### config.mk
export PLATFORM = asap7
export DESIGN_NAME = uart_cmd_parser
export DESIGN_NICKNAME = d
export VERILOG_FILES = /design/src/rtl/uart_cmd_parser.sv
export SDC_FILE = /design/constraint.sdc
export NUM_CORES = 1
export LEC_CHECK = 0
export BUFFER_PORTS_ARGS = -buffer_cell BUFx2_ASAP7_75t_R
export CORE_ASPECT_RATIO = 1.1
export CORE_MARGIN = 0.5
export CORE_UTILIZATION = 50
export CORNER = TC
export CTS_CLUSTER_SIZE = 24
export DETAILED_ROUTE_END_ITERATION = 6
export PLACE_DENSITY = 0.7
export SLEW_MARGIN = 40
export SYNTH_ARGS = -nofsm -noshare
export SYNTH_HDL_FRONTEND = slang
export SYNTH_SLANG_ARGS = --single-unit
### constraint.sdc
# times in ps, capacitances in fF
create_clock -name ipClk -period 330 [get_ports ipClk]
set_input_delay 33 -clock ipClk [delete_from_list [all_inputs] [get_ports ipClk]]
set_output_delay 33 -clock ipClk [all_outputs]
set_load 0.5 [all_outputs]
### src/rtl/uart_cmd_parser.sv
// uart_cmd_parser
// ASCII command front end: parses <letter><hex digits><CR> from the UART
// receive strobe, issues one register write per good command and answers
// with a single status byte ('K' accepted, '?' rejected) over the Tx handshake.
// Optional build macro: CMD_TIMEOUT_EN -- aborts a partial command after
// TIMEOUT_CYCLES clocks without a received byte.
//
// state     | meaning
// ----------+-----------------------------------------------------------
// S_IDLE    | waiting for a command letter; CR/LF/space ignored
// S_CMD     | letter seen, collecting hex digits until CR
// S_DISCARD | malformed command, swallowing bytes until CR
// S_EXEC    | register write strobe high, 'K' loaded
// S_ERR     | error pulse high, '?' loaded
// S_SEND    | opTxSend held until UART reports busy
// S_WAIT    | waiting for UART to finish transmitting

module uart_cmd_parser #(
    parameter int DATA_W         = 32,
    parameter int MAX_DIGITS     = 8,
    parameter int TIMEOUT_CYCLES = 50000000
) (
    input  logic              ipClk,
    input  logic              ipReset,
    input  logic [7:0]        ipRxData,
    input  logic              ipRxValid,
    output logic [7:0]        opTxData,
    output logic              opTxSend,
    input  logic              ipTxBusy,
    output logic              opRegWrite,
    output logic [1:0]        opRegAddr,
    output logic [DATA_W-1:0] opRegData,
    output logic              opError
);

    localparam int         CNT_W    = $clog2(MAX_DIGITS + 1);
    localparam logic [7:0] CH_CR    = 8'h0D;
    localparam logic [7:0] CH_LF    = 8'h0A;
    localparam logic [7:0] CH_SP    = 8'h20;
    localparam logic [7:0] RESP_OK  = 8'h4B;
    localparam logic [7:0] RESP_ERR = 8'h3F;

    typedef enum logic [2:0] {
        S_IDLE,
        S_CMD,
        S_DISCARD,
        S_EXEC,
        S_ERR,
        S_SEND,
        S_WAIT
    } state_t;

    state_t              state_q, state_d;
    logic [DATA_W-1:0]   acc_q, acc_d;
    logic [CNT_W-1:0]    cnt_q, cnt_d;
    logic [1:0]          cmd_addr_q, cmd_addr_d;
    logic                reg_write_q, reg_write_d;
    logic [1:0]          reg_addr_q, reg_addr_d;
    logic [DATA_W-1:0]   reg_data_q, reg_data_d;
    logic                error_q, error_d;
    logic [7:0]          tx_data_q, tx_data_d;
    logic                tx_send_q, tx_send_d;

    logic                is_hex;
    logic [3:0]          hex_val;
    logic                is_letter;
    logic [1:0]          letter_addr;
    logic                timeout_hit;
    logic                do_exec;
    logic                do_err;

    // Classify the received byte as a hex digit and its nibble value.
    always_comb begin
        is_hex  = 1'b0;
        hex_val = 4'h0;
        if (ipRxData >= 8'h30 && ipRxData <= 8'h39) begin
            is_hex  = 1'b1;
            hex_val = ipRxData[3:0];
        end else if ((ipRxData >= 8'h41 && ipRxData <= 8'h46) ||
                     (ipRxData >= 8'h61 && ipRxData <= 8'h66)) begin
            is_hex  = 1'b1;
            hex_val = ipRxData[3:0] + 4'd9;
        end
    end

    // Map a case-insensitive command letter onto a register address.
    always_comb begin
        is_letter   = 1'b1;
        letter_addr = 2'd0;
        case (ipRxData)
            8'h46, 8'h66: letter_addr = 2'd0;
            8'h41, 8'h61: letter_addr = 2'd1;
            8'h50, 8'h70: letter_addr = 2'd2;
            8'h57, 8'h77: letter_addr = 2'd3;
            default:      is_letter   = 1'b0;
        endcase
    end

`ifdef CMD_TIMEOUT_EN
    localparam int TMO_W = $clog2(TIMEOUT_CYCLES + 1);

    logic [TMO_W-1:0] tmo_q, tmo_d;

    // Idle down-counter: reloaded by every byte, counts only mid-command.
    always_comb begin
        tmo_d = tmo_q;
        if (ipRxValid) begin
            tmo_d = TMO_W'(TIMEOUT_CYCLES - 1);
        end else if ((state_q == S_CMD || state_q == S_DISCARD) && tmo_q != '0) begin
            tmo_d = tmo_q - TMO_W'(1);
        end
    end

    assign timeout_hit = (state_q == S_CMD || state_q == S_DISCARD) &&
                         !ipRxValid && (tmo_q == '0);

    // Idle counter register.
    always_ff @(posedge ipClk or posedge ipReset) begin
        if (ipReset) begin
            tmo_q <= TMO_W'(TIMEOUT_CYCLES - 1);
        end else begin
            tmo_q <= tmo_d;
        end
    end
`else
    logic unused_tmo;

    assign timeout_hit = 1'b0;
    // Keeps the timeout parameter referenced when the timer is compiled out.
    assign unused_tmo  = (TIMEOUT_CYCLES == 0);
`endif

    // Parser next state and next values of all registered outputs.
    always_comb begin
        state_d     = state_q;
        acc_d       = acc_q;
        cnt_d       = cnt_q;
        cmd_addr_d  = cmd_addr_q;
        reg_write_d = 1'b0;
        reg_addr_d  = reg_addr_q;
        reg_data_d  = reg_data_q;
        error_d     = 1'b0;
        tx_data_d   = tx_data_q;
        tx_send_d   = tx_send_q;
        do_exec     = 1'b0;
        do_err      = 1'b0;

        case (state_q)
            S_IDLE: begin
                if (ipRxValid) begin
                    if (is_letter) begin
                        state_d    = S_CMD;
                        acc_d      = '0;
                        cnt_d      = '0;
                        cmd_addr_d = letter_addr;
                    end else if (ipRxData != CH_CR && ipRxData != CH_LF &&
                                 ipRxData != CH_SP) begin
                        state_d = S_DISCARD;
                    end
                end
            end
            S_CMD: begin
                if (ipRxValid) begin
                    if (is_hex) begin
                        if (cnt_q == CNT_W'(MAX_DIGITS)) begin
                            state_d = S_DISCARD;
                        end else begin
                            acc_d = DATA_W'({acc_q, hex_val});
                            cnt_d = cnt_q + CNT_W'(1);
                        end
                    end else if (ipRxData == CH_CR) begin
                        if (cnt_q != '0) begin
                            do_exec = 1'b1;
                        end else begin
                            do_err = 1'b1;
                        end
                    end else begin
                        state_d = S_DISCARD;
                    end
                end else if (timeout_hit) begin
                    do_err = 1'b1;
                end
            end
            S_DISCARD: begin
                if (ipRxValid) begin
                    if (ipRxData == CH_CR) begin
                        do_err = 1'b1;
                    end
                end else if (timeout_hit) begin
                    do_err = 1'b1;
                end
            end
            S_EXEC, S_ERR: begin
                state_d   = S_SEND;
                tx_send_d = 1'b1;
            end
            S_SEND: begin
                if (ipTxBusy) begin
                    state_d   = S_WAIT;
                    tx_send_d = 1'b0;
                end
            end
            S_WAIT: begin
                if (!ipTxBusy) begin
                    state_d = S_IDLE;
                end
            end
            default: begin
                state_d   = S_IDLE;
                tx_send_d = 1'b0;
            end
        endcase

        if (do_exec) begin
            state_d     = S_EXEC;
            reg_write_d = 1'b1;
            reg_addr_d  = cmd_addr_q;
            reg_data_d  = acc_q;
            tx_data_d   = RESP_OK;
        end
        if (do_err) begin
            state_d   = S_ERR;
            error_d   = 1'b1;
            tx_data_d = RESP_ERR;
        end
    end

    // Parser state and registered outputs.
    always_ff @(posedge ipClk or posedge ipReset) begin
        if (ipReset) begin
            state_q     <= S_IDLE;
            acc_q       <= '0;
            cnt_q       <= '0;
            cmd_addr_q  <= '0;
            reg_write_q <= 1'b0;
            reg_addr_q  <= '0;
            reg_data_q  <= '0;
            error_q     <= 1'b0;
            tx_data_q   <= '0;
            tx_send_q   <= 1'b0;
        end else begin
            state_q     <= state_d;
            acc_q       <= acc_d;
            cnt_q       <= cnt_d;
            cmd_addr_q  <= cmd_addr_d;
            reg_write_q <= reg_write_d;
            reg_addr_q  <= reg_addr_d;
            reg_data_q  <= reg_data_d;
            error_q     <= error_d;
            tx_data_q   <= tx_data_d;
            tx_send_q   <= tx_send_d;
        end
    end

    assign opTxData   = tx_data_q;
    assign opTxSend   = tx_send_q;
    assign opRegWrite = reg_write_q;
    assign opRegAddr  = reg_addr_q;
    assign opRegData  = reg_data_q;
    assign opError    = error_q;

endmodule

Word level (Yosys, flattened, before mapping)
Index checks and enable logic that the tools add are counted.

word-level totals
  logic and storage cells = 120
  output and inout port bits = 45
  bits in registers = 86
  input port bits = 12

cells by class
  $add $sub $neg = 2
  multiplexer cells = 48
  equality and inequality tests = 33
  $lt $le $gt $ge = 6
  bitwise gates (word level) = 1
  reductions and logical operators = 20

operators with widths
  operator            count
  $mux 32             5
  $eq 8x7->1 const B  8
  $pmux 32 s2         1
  $mux 3              11
  $mux 4              7
  $pmux 3 s6          1
  $mux 1              17
  $ge 8x7->1 const B  2
  $le 8x7->1 const B  2
  $mux 8              2
  $ne 4x4->1 const B  4
  $ne 8x4->1 const B  2
  $ne 5x5->1 const B  3
  $ne 2x2->1 const B  6
  $eq 3x3->1 const B  3
  $eq 8x4->1 const B  1
  $ge 8x6->1 const B  1
  $le 8x6->1 const B  1
  $ne 8x6->1 const B  1
  $pmux 4 s2          1
  $reduce_and 8->1    1
  $reduce_or 2->1     4
  $reduce_or 8->1     1
  $eq 3x2->1 const B  2
  18 further kinds    23

Logic depth before layout (Yosys ltp)
  depth after elaboration = 10
  gate-level depth with buffers = 10
  gate-level depth less buffers = 8

Worst setup path after synthesis
No wires, ideal clock.

  path kind = register -> register
  start point = register state_q[1]
  end point = register state_q[2]
  cell stages (with the launch flop) = 9
  library setup time = 21.7 ps
  period minus slack after synthesis = 288.7 ps
  path buffers = 1
  path slack = 41.3 ps
  arrival time = 267.0 ps
  required time = 308.3 ps
  path through = DFFASRHQNx1 BUFx6f NAND2x1 NOR2x1 OA211x2 OA21x2 OA211x2 NAND2x1 AO221x1

between the ends
  cells in the longest elaborated chain, start to end = 5
  elaborated cells between the ends (all ways) = 22
  classes of those cells = eq/ne: 14; mux: 5; reduce/logical: 3

RTL lines
  element                                                   line  RTL
  from (decl)                                               53    state_t state_q, state_d;
  from (signal assigned)                                    242   state_q <= state_d;
  branches (longest 5 deep; another with $reduce_and 8->1)  -

Parallel ways; which one is timed is not known.
A chain may end at the register's enable or synchronous reset.

Worst setup path after layout
  start point = register state_q[1]
  end point = register state_q[0]

Same word-level chain as after synthesis.

==> impl_metrics.ini <==
[run_status]
status = complete, no violations

[floorplanning]
rows = 42
coreArea_sq_um = 118
die_width_um = 11.4
num_io_pins = 57
die_h_um = 12.5
dieArea_sq_um = 143
start_util = 0.509

[detailed_routing]
wl_per_cell_um = 1.54
ant_nets = 0
wl_m4_um = 61
wl_m2_um = 385
drt_pass1_iterations = 3
dr_wl_m3_um = 491
drt-initial-drc-count = 136
route.detailed.drc = 0
routed_via_density = 6.20
routed_wl_um = 971
vias = 3913

[power]
power.density_nw_per_um2 = 12400
ir_drop_mv = 5.37
p_leak_nw = 53.3
finalPower_uw = 878

[synthesis]
syn_area_sq_um = 59.9
synth_warnings = 1
ys_top_cells_by_count = 81 x DFFASRHQNx1, 62 x INVx1, 44 x NAND2x1
syn_area_per_cell_sq_um = 0.149
ys_async_sr_fraction = 1.00
synth_ff_type = DFFASRHQNx1
ys_types = 35
syn_inst = 402
yosys.area.top_type = DFFASRHQNx1
yosysTopAreaCellShare = 0.513
synthTopCellsByArea = DFFASRHQNx1 51%, OA21x2 6.8%, NAND2x1 6.4%, OAI21x1 5.1%, INVx1 4.5%
yosysSeqAreaShare = 0.513
yosys.cell_count.top_type = DFFASRHQNx1
ys_ff_latch = 81

[sta]
hold_slack_ps = 12.5
finClkSkew_ps = 3.88
fin_crit_sh = 0.872
slew_headroom = 0.509
finalHoldViolCount = 0
fmax_ghz = 3.48
fin_tns_setup_ps = 0
period_minus_slack_ps = 288
rsz0062_at_grt = false
tightest_slew_ps = 157
setup_violations = 0
maxSlewViolCount = 0

[finish]
fin_util = 0.603
area_growth_pct = 18.5
drive_gt1_frac = 0.294
final_nets = 554
nFillCells = 662
multi_input_area_sq_um = 23.2
ff_latch_area_sq_um = 30.7
fin_cells = 631
insertedDiodeCount = 0

[critical_path]
cpPeakStageDelay_ps = 76
cp_max_fo = 4
critical_path_buf_inv_count = 0
startpoint_type = flip-flop
critPathTopFamily = compound AO/OA/AOI/OAI gates
cp.arrival_ps = 337
path_common_cell = OA211x2
worst_path_max_delay_cell = DFFASRHQNx1
crit_type = flip-flop to flip-flop
worstPathCellList = NAND2x1, NOR2x1, OA211x2, OA21x2, OA211x2, AND4x1, AOI21x1
cp-end-kind = flip-flop
crit_required_ps = 379

[worst_hold_path]
worstHoldPathType = primary input to flip-flop

[global_routing]
grt_pass1_vias = 3665
grt_max_degree = 35
grt_pass1_wl_um = 1630
track_usage = 0.0876
overflow = 0

[clock_tree]
cts_hold_buf = 1
htreeDepth = 3
cts.sinks = 81
cts_inserted_buffers = 9
root_buffer = BUFx4
cts_setup_buffers = 0
insertion_delay_ps = 64
cts.repair.resized = 0
cts_max_path_buffers = 2
cts.reportedPaths.clkPinSlew_ps = 26
tritoncts = built

[place]
place.gp.congestion = 0.513
dp.cells = 614
portBuffers = 55
hpwl_um = 724

[flow_run]
drv_cap = 0
## worst paths after layout
check / to / depth (start not counted) / slack [ps] / from
max: state_q[0] / 7 / 42 / state_q[1]
min in group asynchronous: opTxData[6] / 3 / 17 / ipReset
min: acc_q[2] / 4 / 13 / ipRxData[3]
min reg2reg: acc_q[30] / 1 / 57 / acc_q[30]
max reg2reg: state_q[0] / 7 / 42 / state_q[1]
max in group asynchronous: acc_q[21] / 4 / 215 / ipReset
## area by class of cell
type                       count  area share
clock buffer                  11      0.0187
clock inverter                 5     0.00617
inverter                      63      0.0393
multi-input combinational    227       0.326
sequential                    81       0.433
tap                           84      0.0345
tie                           82      0.0506
timing repair buffer          78      0.0913
## cells in the final DEF (no fill, tap or decap), drive strengths merged, types with 3 or more instances in the layout
cell	instances
DFFASRHQN	81
OR5	4
OAI22	9
NOR2	6
XNOR2	3
OAI21	26
AND3	9
OR2	4
TIEHI	81
AOI21	3
NAND2	45
OR3	31
INV	68
AND4	6
OA211	7
OA21	40
AND2	7
AO21	17
NOR3	3
BUF	89
## metrics by stage
stage / cell area [sq um] / setup slack, ps
3_5_place_dp: 69.1 / 2.39
2_1_floorplan: 63.4 / 41.3
5_1_grt: 70.9 / 35.8
4_1_cts: 70.9 / 43.4
6_report: 70.9 / 42.3
3_3_place_gp: 69.1 / 12.1
## worst register-to-register path: stages (launching register included)
cell and delay [ps]:
DFFASRHQNx1 76, NAND2x1 34, NOR2x1 20, OA211x2 36
OA21x2 25, OA211x2 44, AND4x1 25, AOI21x1 15
## state kept, by name, summed over array words and instances, names as in the netlist
signal,flops
opRegWrite,1
cnt_q,4
opError,1
acc_q,32
opTxSend,1
opRegData,32
cmd_addr_q,2
opTxData,3
state_q,3
opRegAddr,2
## power breakdown
group          internal, mW  switching [mW]  total (mW)  leakage (nW)
clock                0.0819           0.105       0.187          2.20
combinational         0.120           0.128       0.248          37.8
sequential            0.352          0.0917       0.443          13.3
total                 0.554           0.324       0.878          53.3
## per-layer routing
layer / global-route usage / vias to the layer above / share of wire
M7: 0 / - / 0
M3: 0.174 / 184 / 0.51
M4: 0.0199 / 50 / 0.063
M2: 0.204 / 2163 / 0.40
M6: 0 / 0 / 0
M5: 0.0328 / 0 / 0.033
M1: - / 1516 / -
## cell families after synthesis
logic type      after synthesis  share of synthesized area
simple gates                118                      0.183
xor+xnor                      3                    0.00804
other cells                   2                    0.00146
buf+inv                      92                     0.0989
compound gates              106                      0.195
flops                        81                      0.513
Power figures use the tool's default switching activity.
